The PDK used here is IHP SG13G2 with a modified .lib file: the timing, capacitance and power values were changed, while the .lef, .gds and wire RC files are unchanged. All results below are for the modified .lib, and differ from what the original PDK gives.

==> config.mk <==
export PLATFORM = ihp-sg13g2
export DESIGN_NAME = tcdm_rr_port_arbiter
export DESIGN_NICKNAME = d
export VERILOG_FILES = /design/src/rtl/tcdm_rr_port_arbiter.sv
export SDC_FILE = /design/constraint.sdc
export NUM_CORES = 1
export LEC_CHECK = 0
export BUFFER_PORTS_ARGS = -buffer_cell sg13g2_buf_2
export CAP_MARGIN = 0
export CORE_MARGIN = 30
export CORE_UTILIZATION = 41
export CTS_CLUSTER_DIAMETER = 80
export DETAILED_ROUTE_END_ITERATION = 8
export LIB_FILES = /design/modified/sg13g2_stdcell_typ_1p20V_25C.lib
export PLACE_DENSITY_LB_ADDON = 0.1
export SKIP_LAST_GASP = 1
export SLEW_MARGIN = 20
export SYNTH_ARGS = -nofsm -noshare
export SYNTH_HDL_FRONTEND = slang
export SYNTH_SLANG_ARGS = --single-unit
==> constraint.sdc <==
create_clock -name clk_i -period 2.05 [get_ports clk_i]
set_input_delay 0.1025 -clock clk_i [delete_from_list [all_inputs] [get_ports clk_i]]
set_output_delay 0.1025 -clock clk_i [all_outputs]
set_load 0.01 [all_outputs]
==> src/rtl/tcdm_rr_port_arbiter.sv <==
// Round-robin arbiter sharing one TCDM master port between N_REQ requesters; grant is combinational.
// Granted IDs queue in order so responses route back; at MAX_OUTST in flight, requests are held off.
module tcdm_rr_port_arbiter #(
  parameter int unsigned N_REQ      = 4,
  parameter int unsigned ADDR_WIDTH = 32,
  parameter int unsigned DATA_WIDTH = 32,
  parameter int unsigned MAX_OUTST  = 4
) (
  input  logic                          clk_i,
  input  logic                          rst_ni,
  input  logic [N_REQ-1:0]              req_i,
  input  logic [N_REQ*ADDR_WIDTH-1:0]   add_i,
  input  logic [N_REQ-1:0]              wen_i,
  input  logic [N_REQ*DATA_WIDTH/8-1:0] be_i,
  input  logic [N_REQ*DATA_WIDTH-1:0]   wdata_i,
  output logic [N_REQ-1:0]              gnt_o,
  output logic [N_REQ-1:0]              r_valid_o,
  output logic [N_REQ*DATA_WIDTH-1:0]   r_rdata_o,
  output logic                          tcdm_req_o,
  output logic [ADDR_WIDTH-1:0]         tcdm_add_o,
  output logic                          tcdm_wen_o,
  output logic [DATA_WIDTH/8-1:0]       tcdm_be_o,
  output logic [DATA_WIDTH-1:0]         tcdm_wdata_o,
  input  logic                          tcdm_gnt_i,
  input  logic                          tcdm_r_valid_i,
  input  logic [DATA_WIDTH-1:0]         tcdm_r_rdata_i,
  output logic                          busy_o,
  output logic                          err_o
);

  localparam int unsigned BE_WIDTH = DATA_WIDTH / 8;
  localparam int unsigned ID_W     = $clog2(N_REQ);
  localparam int unsigned PTR_W    = (MAX_OUTST > 1) ? $clog2(MAX_OUTST) : 1;
  localparam int unsigned CNT_W    = $clog2(MAX_OUTST + 1);

  logic [ID_W-1:0]  rr_ptr_q, rr_ptr_d;
  logic [ID_W-1:0]  win_id;
  logic             win_vld;
  logic [ID_W-1:0]  id_fifo_q [MAX_OUTST];
  logic [PTR_W-1:0] wr_ptr_q, wr_ptr_d;
  logic [PTR_W-1:0] rd_ptr_q, rd_ptr_d;
  logic [CNT_W-1:0] cnt_q, cnt_d;
  logic             err_q, err_d;
  logic             fifo_full, fifo_empty;
  logic             push, pop;

  // Scan rr_ptr, rr_ptr+1, ... and take the first active requester.
  always_comb begin
    int unsigned k;
    logic [ID_W-1:0] idx;
    win_vld = 1'b0;
    win_id  = '0;
    k       = 0;
    idx     = '0;
    for (int unsigned i = 0; i < N_REQ; i++) begin
      k = int'(rr_ptr_q) + i;
      if (k >= N_REQ) k = k - N_REQ;
      idx = ID_W'(k);
      if (!win_vld && req_i[idx]) begin
        win_vld = 1'b1;
        win_id  = idx;
      end
    end
  end

  assign fifo_full  = (cnt_q == CNT_W'(MAX_OUTST));
  assign fifo_empty = (cnt_q == '0);
  assign tcdm_req_o = rst_ni & win_vld & ~fifo_full;
  assign push       = tcdm_req_o & tcdm_gnt_i;
  assign pop        = rst_ni & tcdm_r_valid_i & ~fifo_empty;

  always_comb begin
    tcdm_add_o   = '0;
    tcdm_wen_o   = 1'b0;
    tcdm_be_o    = '0;
    tcdm_wdata_o = '0;
    if (rst_ni && win_vld) begin
      tcdm_add_o   = add_i[win_id*ADDR_WIDTH +: ADDR_WIDTH];
      tcdm_wen_o   = wen_i[win_id];
      tcdm_be_o    = be_i[win_id*BE_WIDTH +: BE_WIDTH];
      tcdm_wdata_o = wdata_i[win_id*DATA_WIDTH +: DATA_WIDTH];
    end
  end

  always_comb begin
    gnt_o     = '0;
    r_valid_o = '0;
    if (push) gnt_o[win_id] = 1'b1;
    if (pop)  r_valid_o[id_fifo_q[rd_ptr_q]] = 1'b1;
  end

  assign r_rdata_o = rst_ni ? {N_REQ{tcdm_r_rdata_i}} : '0;
  assign busy_o    = ~fifo_empty;
  assign err_o     = err_q;

  always_comb begin
    rr_ptr_d = rr_ptr_q;
    wr_ptr_d = wr_ptr_q;
    rd_ptr_d = rd_ptr_q;
    cnt_d    = cnt_q;
    if (push) begin
      rr_ptr_d = (win_id == ID_W'(N_REQ - 1)) ? '0 : win_id + 1'b1;
      wr_ptr_d = (wr_ptr_q == PTR_W'(MAX_OUTST - 1)) ? '0 : wr_ptr_q + 1'b1;
    end
    if (pop) begin
      rd_ptr_d = (rd_ptr_q == PTR_W'(MAX_OUTST - 1)) ? '0 : rd_ptr_q + 1'b1;
    end
    case ({push, pop})
      2'b10:   cnt_d = cnt_q + 1'b1;
      2'b01:   cnt_d = cnt_q - 1'b1;
      default: cnt_d = cnt_q;
    endcase
    // A response with nothing outstanding is a protocol violation and stays flagged.
    err_d = err_q | (tcdm_r_valid_i & fifo_empty);
  end

  always_ff @(posedge clk_i or negedge rst_ni) begin
    if (!rst_ni) begin
      rr_ptr_q <= '0;
      wr_ptr_q <= '0;
      rd_ptr_q <= '0;
      cnt_q    <= '0;
      err_q    <= 1'b0;
      for (int i = 0; i < int'(MAX_OUTST); i++) id_fifo_q[i] <= '0;
    end else begin
      rr_ptr_q <= rr_ptr_d;
      wr_ptr_q <= wr_ptr_d;
      rd_ptr_q <= rd_ptr_d;
      cnt_q    <= cnt_d;
      err_q    <= err_d;
      if (push) id_fifo_q[wr_ptr_q] <= win_id;
    end
  end

endmodule

==> ihp-sg13g2_excerpts/config.mk <==
# Excerpt of ihp-sg13g2/config.mk
# The design's config.mk overrides what is set with ?=.
export DONT_USE_CELLS += \
sg13g2_lgcp_1 \
sg13g2_sighold \
sg13g2_slgcp_1 \
sg13g2_dfrbp_2
export IO_PLACER_V ?= Metal2
export IO_PLACER_H ?= Metal3
export MIN_ROUTING_LAYER    ?= Metal2
export MAX_ROUTING_LAYER    ?= Metal5
==> ihp-sg13g2_excerpts/tech.lef <==
# Excerpt of ihp-sg13g2/lef/sg13g2_tech.lef
LAYER Metal1
  TYPE ROUTING ;
  DIRECTION HORIZONTAL ;
  PITCH 0.42 ;
  WIDTH 0.16 ;
END Metal1
LAYER Metal2
  TYPE ROUTING ;
  DIRECTION VERTICAL ;
  PITCH 0.48 ;
  WIDTH 0.20 ;
END Metal2
LAYER Metal3
  TYPE ROUTING ;
  DIRECTION HORIZONTAL ;
  PITCH 0.42 ;
  WIDTH 0.20 ;
END Metal3
LAYER Metal4
  TYPE ROUTING ;
  DIRECTION VERTICAL ;
  PITCH 0.48 ;
  WIDTH 0.20 ;
END Metal4
LAYER Metal5
  TYPE ROUTING ;
  DIRECTION HORIZONTAL ;
  PITCH 0.42 ;
  WIDTH 0.20 ;
END Metal5
# Excerpt of ihp-sg13g2/lef/sg13g2_stdcell.lef
SITE CoreSite
  CLASS CORE ;
  SIZE 0.48 BY 3.78 ;
END CoreSite
==> ihp-sg13g2_excerpts/setRC.tcl <==
# Excerpt of ihp-sg13g2/setRC.tcl
# kohm/um and pF/um, for estimates until the routed wires are extracted.
set_layer_rc -layer Metal2 -resistance 2.53519E-03 -capacitance 1.69121E-04
set_layer_rc -layer Metal3 -resistance 1.54329E-03 -capacitance 1.82832E-04
set_layer_rc -layer Metal4 -resistance 6.31424E-04 -capacitance 1.66454E-04
set_layer_rc -layer Metal5 -resistance 6.84051E-04 -capacitance 8.57431E-05
set_wire_rc -signal -resistance 2.07259E-03 -capacitance 1.73072E-04
set_wire_rc -clock -resistance 2.48603E-03 -capacitance 1.44812E-04
==> ihp-sg13g2_excerpts/modified/cells.lib <==
/* modified .lib (not the original values) */
/* An excerpt, not the whole library; the values are the modified ones that the flow read. It holds,
   for a selection of cell families, the type with the most total area after synthesis of the first
   run. It also covers part of the worst setup path after synthesis of the first run. Some of that
   path's arcs have their delay table, with only the index points near the path's slews and loads.
   Where several tables fit an arc's edges, the slowest sets its delay; tables that set no delay on
   this path are left out. The other tables are samples, cut to their first index points. Everything
   else is left out. */
/* /design/modified/sg13g2_stdcell_typ_1p20V_25C.lib (modified) */
library (sg13g2_stdcell_typ_1p20V_25C) {
  delay_model : table_lookup;
  capacitive_load_unit (1,pf);
  leakage_power_unit : "1pW";
  time_unit : "1ns";
  voltage_unit : "1V";
  input_threshold_pct_fall : 50;
  input_threshold_pct_rise : 50;
  nom_voltage : 1.2;
  output_threshold_pct_fall : 50;
  output_threshold_pct_rise : 50;
  slew_lower_threshold_pct_fall : 20;
  slew_lower_threshold_pct_rise : 20;
  slew_upper_threshold_pct_fall : 80;
  slew_upper_threshold_pct_rise : 80;
  power_lut_template (POWER_7x7ds1) {
    variable_1 : input_transition_time;
    variable_2 : total_output_net_capacitance;
  }
  lu_table_template (TIMING_DELAY_7x7ds1) {
    variable_1 : input_net_transition;
    variable_2 : total_output_net_capacitance;
  }
  cell (sg13g2_a221oi_1) {
    area : 14.5152;
    cell_leakage_power : 88.3994;
    pin (Y) {
      direction : "output";
      function : "!((A1*A2)+(B1*B2)+C1)";
      max_capacitance : 0.3;
      timing () {
        related_pin : "B1";
        timing_sense : negative_unate;
        timing_type : combinational;
        when : "(A1 * !A2 * B2 * !C1)";
        cell_rise (TIMING_DELAY_7x7ds1) {
          index_1 ("0.0186, 0.0966");
          index_2 ("0.001, 0.0234");
          values ( \
            "0.0916182, 0.284383", \
            "0.117221, 0.312912" \
          );
        }
      }
    }
    pin (A1) {
      direction : "input";
      capacitance : 0.00219525;
      rise_capacitance : 0.00217652;
      fall_capacitance : 0.00221397;
    }
    pin (A2) {
      direction : "input";
      capacitance : 0.00222183;
      rise_capacitance : 0.00225756;
      fall_capacitance : 0.0021861;
    }
    pin (B1) {
      direction : "input";
      capacitance : 0.00216415;
      rise_capacitance : 0.002158;
      fall_capacitance : 0.00217031;
    }
    pin (B2) {
      direction : "input";
      capacitance : 0.00223524;
      rise_capacitance : 0.00228308;
      fall_capacitance : 0.0021874;
    }
    pin (C1) {
      direction : "input";
      capacitance : 0.00211337;
      rise_capacitance : 0.00217069;
      fall_capacitance : 0.00205604;
    }
  }
  cell (sg13g2_and2_1) {
    area : 9.072;
    cell_leakage_power : 137.61;
    pin (X) {
      direction : "output";
      function : "(A*B)";
      max_capacitance : 0.3;
      timing () {
        related_pin : "A";
        timing_sense : positive_unate;
        timing_type : combinational;
        cell_rise (TIMING_DELAY_7x7ds1) {
          index_1 ("0.0186, 0.0966");
          index_2 ("0.001, 0.0234");
          values ( \
            "0.0895016, 0.182361", \
            "0.132958, 0.227131" \
          );
        }
      }
      internal_power () {
        related_pin : "B";
        rise_power (POWER_7x7ds1) {
          index_1 ("0.0186, 0.0966, 0.174");
          index_2 ("0.001, 0.0234, 0.039");
          values ( \
            "0.00540347, 0.00568177, 0.0056834", \
            "0.00523299, 0.00548213, 0.00554874", \
            "0.00520194, 0.00540961, 0.00543365" \
          );
        }
      }
    }
    pin (A) {
      direction : "input";
      capacitance : 0.00249171;
      rise_capacitance : 0.00249348;
      fall_capacitance : 0.00248993;
    }
    pin (B) {
      direction : "input";
      capacitance : 0.0024854;
      rise_capacitance : 0.00253771;
      fall_capacitance : 0.00243309;
    }
  }
  cell (sg13g2_buf_1) {
    area : 7.2576;
    cell_leakage_power : 100.388;
    pin (X) {
      direction : "output";
      function : "A";
      max_capacitance : 0.3;
      internal_power () {
        related_pin : "A";
        rise_power (POWER_7x7ds1) {
          index_1 ("0.0186, 0.0966");
          index_2 ("0.001, 0.0234, 0.039");
          values ( \
            "0.00577156, 0.00618566, 0.00617503", \
            "0.00549748, 0.0058369, 0.00591447" \
          );
        }
      }
    }
    pin (A) {
      direction : "input";
      capacitance : 0.00167491;
      rise_capacitance : 0.00169662;
      fall_capacitance : 0.0016532;
    }
  }
  cell (sg13g2_buf_16) {
    area : 45.36;
    pin (X) {
      direction : "output";
      function : "A";
      max_capacitance : 4.8;
      timing () {
        related_pin : "A";
        timing_sense : positive_unate;
        timing_type : combinational;
        cell_rise (TIMING_DELAY_7x7ds1) {
          index_1 ("0.0186, 0.0966");
          index_2 ("0.001, 0.3744, 0.624");
          values ( \
            "0.0749993, 0.174122, 0.233164", \
            "0.125437, 0.22616, 0.285077" \
          );
        }
      }
    }
    pin (A) {
      direction : "input";
      capacitance : 0.0126169;
      rise_capacitance : 0.0128285;
      fall_capacitance : 0.0124054;
    }
  }
  cell (sg13g2_buf_4) {
    area : 14.5152;
    pin (X) {
      direction : "output";
      function : "A";
      max_capacitance : 1.2;
      timing () {
        related_pin : "A";
        timing_sense : positive_unate;
        timing_type : combinational;
        cell_rise (TIMING_DELAY_7x7ds1) {
          index_1 ("0.0966, 0.174");
          index_2 ("0.001, 0.0936");
          values ( \
            "0.150833, 0.253734", \
            "0.190372, 0.296588" \
          );
        }
      }
    }
    pin (A) {
      direction : "input";
      capacitance : 0.00273959;
      rise_capacitance : 0.00285581;
      fall_capacitance : 0.00262338;
    }
  }
  cell (sg13g2_dfrbpq_1) {
    area : 48.9888;
    cell_leakage_power : 459.464;
    pin (Q) {
      direction : "output";
      function : "IQ";
      max_capacitance : 0.3;
      timing () {
        related_pin : "CLK";
        timing_sense : non_unate;
        timing_type : rising_edge;
        cell_rise (TIMING_DELAY_7x7ds1) {
          index_1 ("0.0186, 0.0966");
          index_2 ("0.001, 0.0234");
          values ( \
            "0.242284, 0.343412", \
            "0.300519, 0.402538" \
          );
        }
      }
    }
    pin (CLK) {
      direction : "input";
      capacitance : 0.00193878;
      rise_capacitance : 0.00207854;
      fall_capacitance : 0.00177571;
    }
    pin (D) {
      direction : "input";
      capacitance : 0.000993734;
      rise_capacitance : 0.000986671;
      fall_capacitance : 0.0010008;
    }
    pin (RESET_B) {
      direction : "input";
      capacitance : 0.00356066;
      rise_capacitance : 0.00356761;
      fall_capacitance : 0.00355487;
    }
    ff (IQ,IQN) {
      clear : "RESET_B'";
      clocked_on : "CLK";
      next_state : "D";
    }
  }
  cell (sg13g2_inv_1) {
    area : 5.4432;
    cell_leakage_power : 32.1316;
    pin (Y) {
      direction : "output";
      function : "!(A)";
      max_capacitance : 0.3;
      timing () {
        related_pin : "A";
        timing_sense : negative_unate;
        timing_type : combinational;
        cell_rise (TIMING_DELAY_7x7ds1) {
          index_1 ("0.0186, 0.0966");
          index_2 ("0.001, 0.0234");
          values ( \
            "0.0246776, 0.101876", \
            "0.0478001, 0.152855" \
          );
        }
      }
    }
    pin (A) {
      direction : "input";
      capacitance : 0.00203589;
      rise_capacitance : 0.00207263;
      fall_capacitance : 0.00199915;
    }
  }
  cell (sg13g2_mux2_1) {
    area : 18.144;
    pin (X) {
      direction : "output";
      function : "(!S*A0)+(S*A1)";
      max_capacitance : 0.3;
      timing () {
        related_pin : "S";
        timing_sense : negative_unate;
        timing_type : combinational;
        when : "(A0 * !A1)";
        cell_fall (TIMING_DELAY_7x7ds1) {
          index_1 ("0.0186, 0.0966");
          index_2 ("0.001, 0.0234");
          values ( \
            "0.238404, 0.352056", \
            "0.295826, 0.409355" \
          );
        }
      }
    }
    pin (A0) {
      direction : "input";
      capacitance : 0.00241908;
      rise_capacitance : 0.00245602;
      fall_capacitance : 0.00238213;
    }
    pin (A1) {
      direction : "input";
      capacitance : 0.00250961;
      rise_capacitance : 0.0025464;
      fall_capacitance : 0.00247282;
    }
    pin (S) {
      direction : "input";
      capacitance : 0.00439377;
      rise_capacitance : 0.00443403;
      fall_capacitance : 0.00435351;
    }
  }
  cell (sg13g2_mux4_1) {
    area : 38.1024;
    cell_leakage_power : 358.031;
    pin (X) {
      direction : "output";
      function : "(A0*(!S0*!S1))+(A1*(S0*!S1))+(A2*(!S0*S1))+(A3*(S0*S1))";
      max_capacitance : 0.3;
      timing () {
        related_pin : "S0";
        timing_sense : negative_unate;
        timing_type : combinational;
        when : "(A2 * !A3 * S1)";
        cell_fall (TIMING_DELAY_7x7ds1) {
          index_1 ("0.0186, 0.0966");
          index_2 ("0.001, 0.0234");
          values ( \
            "0.335116, 0.47434", \
            "0.403216, 0.542197" \
          );
        }
      }
      internal_power () {
        related_pin : "S1";
        rise_power (POWER_7x7ds1) {
          index_1 ("0.0186, 0.0966, 0.174");
          index_2 ("0.001, 0.0234");
          values ( \
            "0.00624663, 0.00649796", \
            "0.00649309, 0.00679751", \
            "0.00672153, 0.00695177" \
          );
        }
      }
    }
    pin (A0) {
      direction : "input";
      capacitance : 0.00242069;
      rise_capacitance : 0.00245852;
      fall_capacitance : 0.00238286;
    }
    pin (A1) {
      direction : "input";
      capacitance : 0.00240097;
      rise_capacitance : 0.00243648;
      fall_capacitance : 0.00236548;
    }
    pin (A2) {
      direction : "input";
      capacitance : 0.00241951;
      rise_capacitance : 0.00245584;
      fall_capacitance : 0.00238319;
    }
    pin (A3) {
      direction : "input";
      capacitance : 0.00247324;
      rise_capacitance : 0.00250855;
      fall_capacitance : 0.00243793;
    }
    pin (S0) {
      direction : "input";
      capacitance : 0.00717644;
      rise_capacitance : 0.00855267;
      fall_capacitance : 0.0058002;
    }
    pin (S1) {
      direction : "input";
      capacitance : 0.0043657;
      rise_capacitance : 0.00441377;
      fall_capacitance : 0.00431764;
    }
  }
  cell (sg13g2_nand2_1) {
    area : 7.2576;
    cell_leakage_power : 64.9965;
    pin (Y) {
      direction : "output";
      function : "!(A*B)";
      max_capacitance : 0.3;
      timing () {
        related_pin : "A";
        timing_sense : negative_unate;
        timing_type : combinational;
        cell_rise (TIMING_DELAY_7x7ds1) {
          index_1 ("0.0186, 0.0966");
          index_2 ("0.001, 0.0234, 0.039");
          values ( \
            "0.0329411, 0.125947, 0.188639", \
            "0.0633731, 0.187794, 0.252722" \
          );
        }
      }
    }
    pin (A) {
      direction : "input";
      capacitance : 0.00274163;
      rise_capacitance : 0.00278126;
      fall_capacitance : 0.00270201;
    }
    pin (B) {
      direction : "input";
      capacitance : 0.00282921;
      rise_capacitance : 0.00294123;
      fall_capacitance : 0.00271719;
    }
  }
  cell (sg13g2_nor3_1) {
    area : 9.072;
    cell_leakage_power : 69.4114;
    pin (Y) {
      direction : "output";
      function : "!(A+B+C)";
      max_capacitance : 0.3;
      timing () {
        related_pin : "A";
        timing_sense : negative_unate;
        timing_type : combinational;
        cell_rise (TIMING_DELAY_7x7ds1) {
          index_1 ("0.0186, 0.0966");
          index_2 ("0.001, 0.0234");
          values ( \
            "0.0836756, 0.300406", \
            "0.111551, 0.330253" \
          );
        }
      }
    }
    pin (A) {
      direction : "input";
      capacitance : 0.00237867;
      rise_capacitance : 0.0023464;
      fall_capacitance : 0.00241094;
    }
    pin (B) {
      direction : "input";
      capacitance : 0.00238759;
      rise_capacitance : 0.00237999;
      fall_capacitance : 0.00239519;
    }
    pin (C) {
      direction : "input";
      capacitance : 0.00229002;
      rise_capacitance : 0.00235118;
      fall_capacitance : 0.00222886;
    }
  }
  cell (sg13g2_o21ai_1) {
    area : 9.072;
    cell_leakage_power : 64.5864;
    pin (Y) {
      direction : "output";
      function : "!((A1+A2)*B1)";
      max_capacitance : 0.3;
      timing () {
        related_pin : "A1";
        timing_sense : negative_unate;
        timing_type : combinational;
        cell_rise (TIMING_DELAY_7x7ds1) {
          index_1 ("0.0186, 0.0966");
          index_2 ("0.001, 0.0234");
          values ( \
            "0.104941, 0.351094", \
            "0.149697, 0.40197" \
          );
        }
      }
    }
    pin (A1) {
      direction : "input";
      capacitance : 0.00357384;
      rise_capacitance : 0.00367203;
      fall_capacitance : 0.00347566;
    }
    pin (A2) {
      direction : "input";
      capacitance : 0.00354104;
      rise_capacitance : 0.00373919;
      fall_capacitance : 0.00334288;
    }
    pin (B1) {
      direction : "input";
      capacitance : 0.00340221;
      rise_capacitance : 0.0034976;
      fall_capacitance : 0.00330682;
    }
  }
  cell (sg13g2_or3_1) {
    area : 12.7008;
    cell_leakage_power : 81.6884;
    pin (X) {
      direction : "output";
      function : "(A+B+C)";
      max_capacitance : 0.3;
      timing () {
        related_pin : "A";
        timing_sense : positive_unate;
        timing_type : combinational;
        cell_rise (TIMING_DELAY_7x7ds1) {
          index_1 ("0.0186, 0.0966, 0.174");
          index_2 ("0.001, 0.0234");
          values ( \
            "0.0671387, 0.137485", \
            "0.10966, 0.180416", \
            "0.138569, 0.210461" \
          );
        }
      }
    }
    pin (A) {
      direction : "input";
      capacitance : 0.00225698;
      rise_capacitance : 0.00226618;
      fall_capacitance : 0.00224778;
    }
    pin (B) {
      direction : "input";
      capacitance : 0.00219904;
      rise_capacitance : 0.00223101;
      fall_capacitance : 0.00216707;
    }
    pin (C) {
      direction : "input";
      capacitance : 0.00209068;
      rise_capacitance : 0.00217447;
      fall_capacitance : 0.0020069;
    }
  }
  cell (sg13g2_xnor2_1) {
    area : 14.5152;
    cell_leakage_power : 146.075;
    pin (Y) {
      direction : "output";
      function : "!(A^B)";
      max_capacitance : 0.3;
      timing () {
        related_pin : "A";
        timing_sense : non_unate;
        timing_type : combinational;
        cell_rise (TIMING_DELAY_7x7ds1) {
          index_1 ("0.0186, 0.0966");
          index_2 ("0.001, 0.0234");
          values ( \
            "0.055484, 0.190143", \
            "0.0835766, 0.222955" \
          );
        }
      }
    }
    pin (A) {
      direction : "input";
      capacitance : 0.00404769;
      rise_capacitance : 0.00407159;
      fall_capacitance : 0.00402379;
    }
    pin (B) {
      direction : "input";
      capacitance : 0.00366358;
      rise_capacitance : 0.00367892;
      fall_capacitance : 0.00364825;
    }
  }
}
(results with the modified .lib)
Word level (Yosys, flattened, before mapping)
Cells that the tools add are included.
- register bits after elaboration: 18
- input bits: 316
- word-level logic and storage cells: 111
- add/subtract/negate cells: 12
- magnitude comparators: 15
- equal/unequal tests: 6
- shifts and indexed selects: 3
- mux-type cells: 43
- bitwise gates (word level): 11
- reduce and logical (&&, ||, !) cells: 12
- operators with widths (operator ; number):
    indexed part select 128 x 8 -> 32 bit ; 2
    two-way mux 128 bit ; 1
    two-way mux 32 bit ; 2
    two-way mux 2 bit ; 14
    < comparator 2 x 3 -> 1 bit, second input constant ; 6
    indexed part select 16 x 5 -> 4 bit ; 1
    >= comparator 3 bit, second input constant ; 5
    two-way mux 1 bit ; 12
    two-way mux 4 bit ; 3
    binary-select mux 1 bit (select 2 bit) ; 5
    bitwise mux 8 bit ; 1
    == test 2 bit, second input constant ; 4
    subtractor 2 x 1 -> 2 bit, second input constant ; 4
    logical AND 1 bit ; 7
    adder 2 x 1 -> 2 bit, second input constant ; 3
    adder 2 x 2 -> 3 bit, second input constant ; 2
    bitwise AND 1 bit ; 6
    NOT 2 -> 3 bit ; 2
    one-hot mux 3 bit (2 select lines) ; 1
    binary-select mux 2 bit (select 2 bit) ; 1
    demux 1 bit (select 2 bit) ; 2
    demux 2 bit (select 2 bit) ; 1
    >= comparator 2 x 1 -> 1 bit, second input constant ; 2
    adder 2 x 1 -> 3 bit, second input constant ; 1
    11 further kinds ; 14

Depth between registers and ports, before layout
Gate-level depths: netlist of the first run.
- depth after elaboration: 19
- gate-level depth with buffers: 8
- mapped depth without buffers: 5

Worst setup path before layout of the first run
OpenSTA, ideal clock, no wires.
- path type: register to output
- start point: reg rr_ptr_q[1]
- end point: out tcdm_add_o[10]
- arrival: 1.573 ns
- slack: 0.375 ns
- stages on the path, launching flop included: 7
- buffers on the path: 3
- path through: dfrbpq_1 > mux2_1 > a221oi_1 > buf_4 > buf_16 > buf_16 > mux4_1
- cells in the longest elaborated chain, start to end: 16
- RTL lines (element ; line ; text):
    start: declaration ; 36 ; logic [ID_W-1:0] rr_ptr_q, rr_ptr_d;
    start signal: assignment ; 126 ; rr_ptr_q <= rr_ptr_d;
    branches (longest 15 deep; another with adder 2 x 1 -> 3 bit) ; n/a ;
    two-way mux 32 bit * ; 77 ; if (rst_ni && win_vld) begin
    end: declaration ; 20 ; output logic [ADDR_WIDTH-1:0] tcdm_add_o,
Every way passes the cells marked *. The select of a mux whose other input is x is not followed.

Worst setup path in the final report of the first run
- start point: reg rr_ptr_q[1]
- end point: out tcdm_add_o[14]
Same word-level chain as after synthesis.

The excerpt's cells in the synthesized netlist of the first run
- instances and area (cell ; number ; area (sq um)):
    and2_1 ; 309 ; 2803.2
    mux4_1 ; 71 ; 2705.3
    buf_1 ; 124 ; 899.9
    dfrbpq_1 ; 18 ; 881.8
    mux2_1 ; 9 ; 163.3
    buf_16 ; 3 ; 136.1
    xnor2_1 ; 7 ; 101.6
    nor3_1 ; 8 ; 72.6
    inv_1 ; 9 ; 49.0
    buf_4 ; 3 ; 43.5
    nand2_1 ; 5 ; 36.3
    o21ai_1 ; 4 ; 36.3
    a221oi_1 ; 2 ; 29.0
    or3_1 ; 2 ; 25.4
    other types (15) ; 47 ; 615.0
    total ; 621 ; 8598.4

Cell delays on the worst setup path before layout of the first run
OpenSTA, ideal clock, no wires.
- path type: register to output
- clock arrival at the launching flip-flop: 0.0000 ns
- arcs (cell ; timing arc ; edges ; input slew (ns) ; fanout ; output load (pF) ; arc delay (ns)):
    dfrbpq_1 ; CLK->Q ; rise->rise ; 0.0000 ; 4 ; 0.0121 ; 0.2783
    mux2_1 ; S->X ; rise->fall ; 0.0924 ; 1 ; 0.0022 ; 0.2987
    a221oi_1 ; B1->Y ; fall->rise ; 0.0558 ; 1 ; 0.0029 ; 0.1199
    buf_4 ; A->X ; rise->rise ; 0.1020 ; 6 ; 0.0415 ; 0.1987
    buf_16 ; A->X ; rise->rise ; 0.0803 ; 10 ; 0.0941 ; 0.1399
    buf_16 ; A->X ; rise->rise ; 0.0529 ; 10 ; 0.0855 ; 0.1198
    mux4_1 ; S0->X ; rise->fall ; 0.0487 ; 1 ; 0.0100 ; 0.4173
- arrival: 1.5726 ns
- required time: 1.9475 ns
- slack: 0.3749 ns

(results with the modified .lib)
==> run metrics, run 1 <==
status completed; Final ANT Viol Nets 0; starting density of the core 0.414; r2r setup slk about 470 ps; RSZ-0062 raised after global routing true; vias about 5,800; hold depth 3; endpoints failing setup 0; clk_skew about 2.3 ps; Comb power frac 0.711; wire length per cell 37.4 um; Psw between 1000 and 1500 uW; first-pass GRT wire length between 50,000 and 60,000 um; crit start category flip-flop; VDD IR max between 4000 and 5000 uV; fill count around 1,100; Hold EP err_o$_DFF_PN0_; Crit-path slowest cell mux4_1; Syn. warnings 1; commonest cells after routing, fill and taps aside buf_2 (533), and2_1 (309), buf_1 (78); Vias per Instance between 5 and 6; DRC viols 0; fmax roughly 490 MHz; antenna violations before repair 0; HP Class input port to flip-flop; Synthesized Nets around 940; Max clock buf depth 2; fraction of the yosys area taken by sequential cells 0.103; die width 205 um; CTS buffer count 5; commonest non-fill, non-tap cell in the layout buf_2; DR WL Metal3 21,100 um; Metal4 wire length around 1000 um; clock transition at the registers of the reported paths 30 ps; Max Cap Viol 0; Internal just under 3000 uW; Die H approximately 200 um; WP buf/inv 5; Total Power 4230 uW; I/O Pins ~520; fin nets 1,425; final hold vios 0; FF-to-FF End id_fifo_q[6]$_DFFE_PN0P_; GRT Overall Usage 0.124; Final GP Congestion between 0.7 and 0.8; Switching Fraction 0.295; FF/Latch Area 882 um2; Seq pwr share 0.226; area of the multi-input gates 0.00619 mm2; Post-Syn Instances a little over 600; Rows 38; clock tree root buffer cell buf_8; worst skew pair latency 180 ps; WS Path Type flip-flop to output pin; R2R cell count 7; max-fanout violation count 0; syn_area_per_cell 13.8 um2; min-delay src tcdm_r_valid_i; post-route minimum period between 2000 and 2500 ps; Slew @ Worst Pin between 200 and 250 ps; R2R Path Start rr_ptr_q[1]$_DFFE_PN0P_; area of the mapped netlist around 0.0086 mm2; core area 0.0208 mm2; max incr delay on CP about 380 ps; number of port buffers 523; Worst Path Max Fanout 5; drt initial violations between 300 and 400; Sink Count 18; grt ovf 0; die area around 0.042 mm2; Antenna Cells 0; end-of-flow core utilization 0.651; delay-heaviest family, CP multiplexers; max-slew violation count 0; vias in the first global route about 6,000; share of cells above drive strength 1 0.509; Worst slew margin 0.906; PwrDens roughly 310 mW/mm2; clock power share 0.062; Static Leakage between 0.5 and 0.6 uW; Tcrit/Tclk final 0.989; wire length on Metal2 between 15,000 and 20,000 um; CTS tree done; area grow syn2layout 57.2%; Tapcell Cnt 0; largest net degree at the start of global routing 9; Most common cell on crit path buf_16; critical path arrival ~1900 ps; Crit path required time ~2000 ps; DR pass1 iterations 4; CP endpoint kind output pin; DRT Wirelength approximately 42,000 um; Final HPWL DP 38,300 um; worst path cell trace mux2_1 > a221oi_1 > buf_8 > buf_16 > buf_16 > buf_16 > mux4_1 > buf_2; Distinct cells, synth 29; post-synthesis sequential element count 18; H-tree depth 2
-- power groups by stage --
stage	registers [uW]	logic, uW	clock network, uW
2_1_floorplan	928	1830	0
3_3_place_gp	963	2560	0
3_5_place_dp	965	2570	0
4_1_cts	958	2710	268
5_1_grt	971	3190	286
6_report	958	3010	264
-- state kept, by name, summed over array words and instances, names as in the netlist --
signal	count
id_fifo_q	8
err_o	1
wr_ptr_q	2
cnt_q	3
rr_ptr_q	2
rd_ptr_q	2
-- stage by stage --
stage / setup slack [ps] / cell area, um2 / hold slack (ps) / cells / TNS (ps)
2_1_floorplan: 375 / 8600 / 253 / 621 / 0
3_3_place_gp: -14.5 / 12700 / 396 / 1094 / -41.5
3_5_place_dp: -73.5 / 12700 / 406 / 1095 / -476
4_1_cts: -89.2 / 13000 / 209 / 1106 / -1230
5_1_grt: -101 / 13500 / 236 / 1109 / -2390
6_report: 23.3 / 13500 / 223 / 1109 / 0
-- worst min-delay path, delay by kind of cell --
kind                   cells  cell delay (ps)
AOI/OAI and AO/OA          1              100
buffers and inverters      2              140
-- metal layers --
| metal | share of wire | global-route usage | up-vias |
|---|---|---|---|
| Metal5 | 0 | 0 | - |
| Metal4 | 0.025 | 0.00367 | 0 |
| Metal2 | 0.47 | 0.277 | 2643 |
| Metal3 | 0.51 | 0.223 | 82 |
| Metal1 | - | - | 3036 |
-- what timing repair did --
item                       CTS  global route
setup buffers                4             3
pin swaps                    1             1
gates cloned                 0             0
resized for setup           32            40
hold buffers                 0             0
setup endpoints to repair   66            70
-- cells in the mapped netlist --
cell type,number,share of area
nand3_1,4,0.0042
mux4_1,71,0.31
nor2_1,2,0.0017
xor2_1,1,0.0017
o21ai_1,4,0.0042
buf_4,3,0.0051
dfrbpq_1,18,0.10
and3_1,3,0.0044
nand2_1,5,0.0042
a22oi_1,1,0.0013
xnor2_1,7,0.012
nand3b_1,1,0.0015
nor3_1,8,0.0084
buf_8,11,0.030
and2_1,309,0.33
nand4_1,1,0.0013
a221oi_1,2,0.0034
a21o_1,1,0.0015
buf_2,15,0.016
buf_16,3,0.016
nor4_1,1,0.0013
inv_1,9,0.0057
nor2b_1,1,0.0011
mux2_1,9,0.019
buf_1,124,0.10
nand2b_1,1,0.0011
a21oi_1,3,0.0032
nor2b_2,1,0.0015
or3_1,2,0.0030
-- worst max-delay path by stage --
stage                            start              to  slack [ps]  cells past startpoint
5_1_grt        rr_ptr_q[1]$_DFFE_PN0P_  tcdm_add_o[14]        -100                      8
4_1_cts        rr_ptr_q[1]$_DFFE_PN0P_  tcdm_add_o[14]         -90                      8
2_1_floorplan  rr_ptr_q[1]$_DFFE_PN0P_  tcdm_add_o[10]         370                      6
6_report       rr_ptr_q[1]$_DFFE_PN0P_  tcdm_add_o[14]          20                      8
3_5_place_dp   rr_ptr_q[1]$_DFFE_PN0P_    tcdm_be_o[3]         -70                      7
3_3_place_gp   rr_ptr_q[1]$_DFFE_PN0P_  tcdm_add_o[19]         -10                      7
-- final cells by class --
| type | count | share of cell area |
|---|---|---|
| clock inverter | 2 | 0.000805 |
| inverter | 9 | 0.00362 |
| multi-input combinational | 438 | 0.458 |
| sequential | 18 | 0.0652 |
| clock buffer | 5 | 0.00872 |
| timing repair buffer | 637 | 0.464 |
-- logic make-up (layout without fill, tap and decap cells) --
family,count (synthesis),count (layout),share of synthesized area
XOR/XNOR,8,8,0.0135
multiplexers,80,80,0.334
flip-flops,18,18,0.103
AND/OR/NAND/NOR,339,339,0.360
buffers and inverters,165,653,0.177
AO/OA/AOI/OAI,11,11,0.0135
Note: power is estimated with default switching activity, not from simulation.
==> inputs of run 2 (changes only) <==
Settings changed: PLACE_DENSITY set to 0.95, PLACE_DENSITY_LB_ADDON 0.1 to not set.
(results with the modified .lib)
==> run 2 against run 1 <==
Clock power down 2%. The flow now finishes with violations (setup timing). Core utilization up 1.2 points. Critical endpoint is now tcdm_add_o[15]. Power up 5.0%. Combinational power up 7.0%. Critical path depth down 1.
==> run metrics, run 2 (synthesis gave the netlist of run 1 again) <==
status finished with violations; failing checks setup timing; starting density of the core 0.414; DR pass1 iterations 5; top layer in use Metal5; fmax roughly 470 MHz; first-pass GRT wire length 55,900 um; DRT Wirelength 42,800 um; Crit path required time 1950 ps; PwrDens between 300 and 400 mW/mm2; vias between 6,000 and 7,000; CTS buffer count 5; Internal approximately 3100 uW; max reg flops 8; top flop regs id_fifo_q: 8 flops, cnt_q: 3 flops; GRT Overall Usage 0.126; dpl ws -82.3 ps; fin nets about 1,400; Final WS setup -71.6 ps; min-delay src tcdm_r_valid_i; Max Cap Viol 0; Sink Count 18; Top reg by flops id_fifo_q; area grow syn2layout 60.1%; Tcrit/Tclk final 1.03; Rows 38; vias in the first global route ~6,000; Worst Path Max Fanout 6; post-route minimum period 2120 ps; WHS a little over 200 ps; Worst slew margin 0.847; crit start category flip-flop; CP endpoint kind output pin; Die H about 200 um; Psw about 1300 uW; commonest cells after routing, fill and taps aside buf_2 (538), and2_1 (309), mux4_1 (71); VDD IR max 8330 uV; number of port buffers between 500 and 600; worst skew pair latency ~180 ps; Final GP Congestion between 0.7 and 0.8; Tapcell Cnt 0; critical path launch point rr_ptr_q[1]$_DFFE_PN0P_; max-fanout violation count 0; Comb power frac 0.725; Seq pwr share 0.217; DRC viols 0; critical path arrival between 2000 and 2500 ps; wire length per cell slightly below 40 um; Final HPWL DP between 30,000 and 40,000 um; DP Area between 0.01 and 0.015 mm2; Static Leakage 0.552 uW; Switching Fraction 0.296; fill count about 1,000; WS Path Type flip-flop to output pin; endpoints failing setup 18; Final ANT Viol Nets 0; Slew @ Worst Pin 385 ps; core area around 0.021 mm2; final hold vios 0; Max clock buf depth 2; I/O Pins 524; grt ovf 0; FF/Latch Area ~900 um2; post-route cell area roughly 0.014 mm2; post-route setup TNS -423 ps; Metal4 wire length 1800 um; clock tree root buffer cell buf_8; H-tree depth 2; antenna violations before repair 0; largest net degree at the start of global routing 9; wire length on Metal2 20,400 um; RSZ-0062 raised after global routing true; clock power share 0.058; end-of-flow core utilization 0.663; share of cells above drive strength 1 0.518; clock transition at the registers of the reported paths ~30 ps; max-slew violation count 0; Antenna Cells 0; commonest non-fill, non-tap cell in the layout buf_2; R2R Path Start rr_ptr_q[1]$_DFFE_PN0P_; clk_skew ~1.8 ps; die width 205 um; HP Class input port to flip-flop; area of the multi-input gates 0.00620 mm2; CTS tree done; drt initial violations 536; die area between 0.04 and 0.05 mm2; Vias per Instance 5.55; DR WL Metal3 slightly above 20,000 um
## run 2: changes by cell type in the layout (fill, tap and decap cells not counted)
cell,delta
buf_1,-9
buf_16,+8
buf_2,+5
buf_8,-5
a21oi_1,-1
a21oi_2,+1
buf_4,+1
## run 2: timing repair
action | 4_1_cts | 5_1_grt
setup buffers | 2 | 5
cloned | 0 | 0
pin swaps | 1 | 1
hold endpoints to repair | 0 | 0
hold buffers | 0 | 0
endpoints found under the setup margin | 69 | 70
resized for setup | 52 | 34
## run 2: area by class of cell
cell class / instances / share of cell area
Clock buffer: 5 / 0.00857
Clock inverter: 2 / 0.000791
Inverter: 9 / 0.00356
Timing Repair Buffer: 637 / 0.473
Sequential cell: 18 / 0.0641
Multi-Input combinational cell: 438 / 0.450
## run 2: power groups by stage
stage | Combinational [uW] | Clock [uW] | Sequential [uW]
finish | 3220 | 259 | 963
floorplan | 1830 | 0 | 928
detailed placement | 2620 | 0 | 972
global route | 3380 | 277 | 979
global placement | 2560 | 0 | 962
CTS | 2890 | 264 | 966
## run 2: final timing paths
check                      slack [ps]                  endpoint  cells past startpoint
setup / recovery                  -70            tcdm_add_o[15]                      7
hold / removal                    210           err_o$_DFF_PN0_                      3
setup reg to reg                  370   rr_ptr_q[1]$_DFFE_PN0P_                      6
hold reg to reg                   420      cnt_q[2]$_DFFE_PN0P_                      1
max in group asynchronous        1020  id_fifo_q[4]$_DFFE_PN0P_                      4
min in group asynchronous         230      cnt_q[1]$_DFFE_PN0P_                      1
## run 2: metal layers
| layer | track usage | up-vias |
|---|---|---|
| Metal1 | - | 3037 |
| Metal2 | 0.300 | 2887 |
| Metal3 | 0.210 | 231 |
| Metal4 | 0.00504 | 2 |
| Metal5 | 0 | - |
## run 2: metrics by stage
stage | std cells | total power, uW
global placement | 1097 | 3520
finish | 1109 | 4450
detailed placement | 1097 | 3600
floorplan | 621 | 2760
CTS | 1105 | 4120
global route | 1109 | 4640
## run 2: worst max-delay path, cell delays in order (launching register included)
cell and delay, ps:
dfrbpq_1 280, mux2_1 280, a221oi_1 200, buf_2 240
buf_16 150, buf_16 100, mux4_1 430, buf_8 160
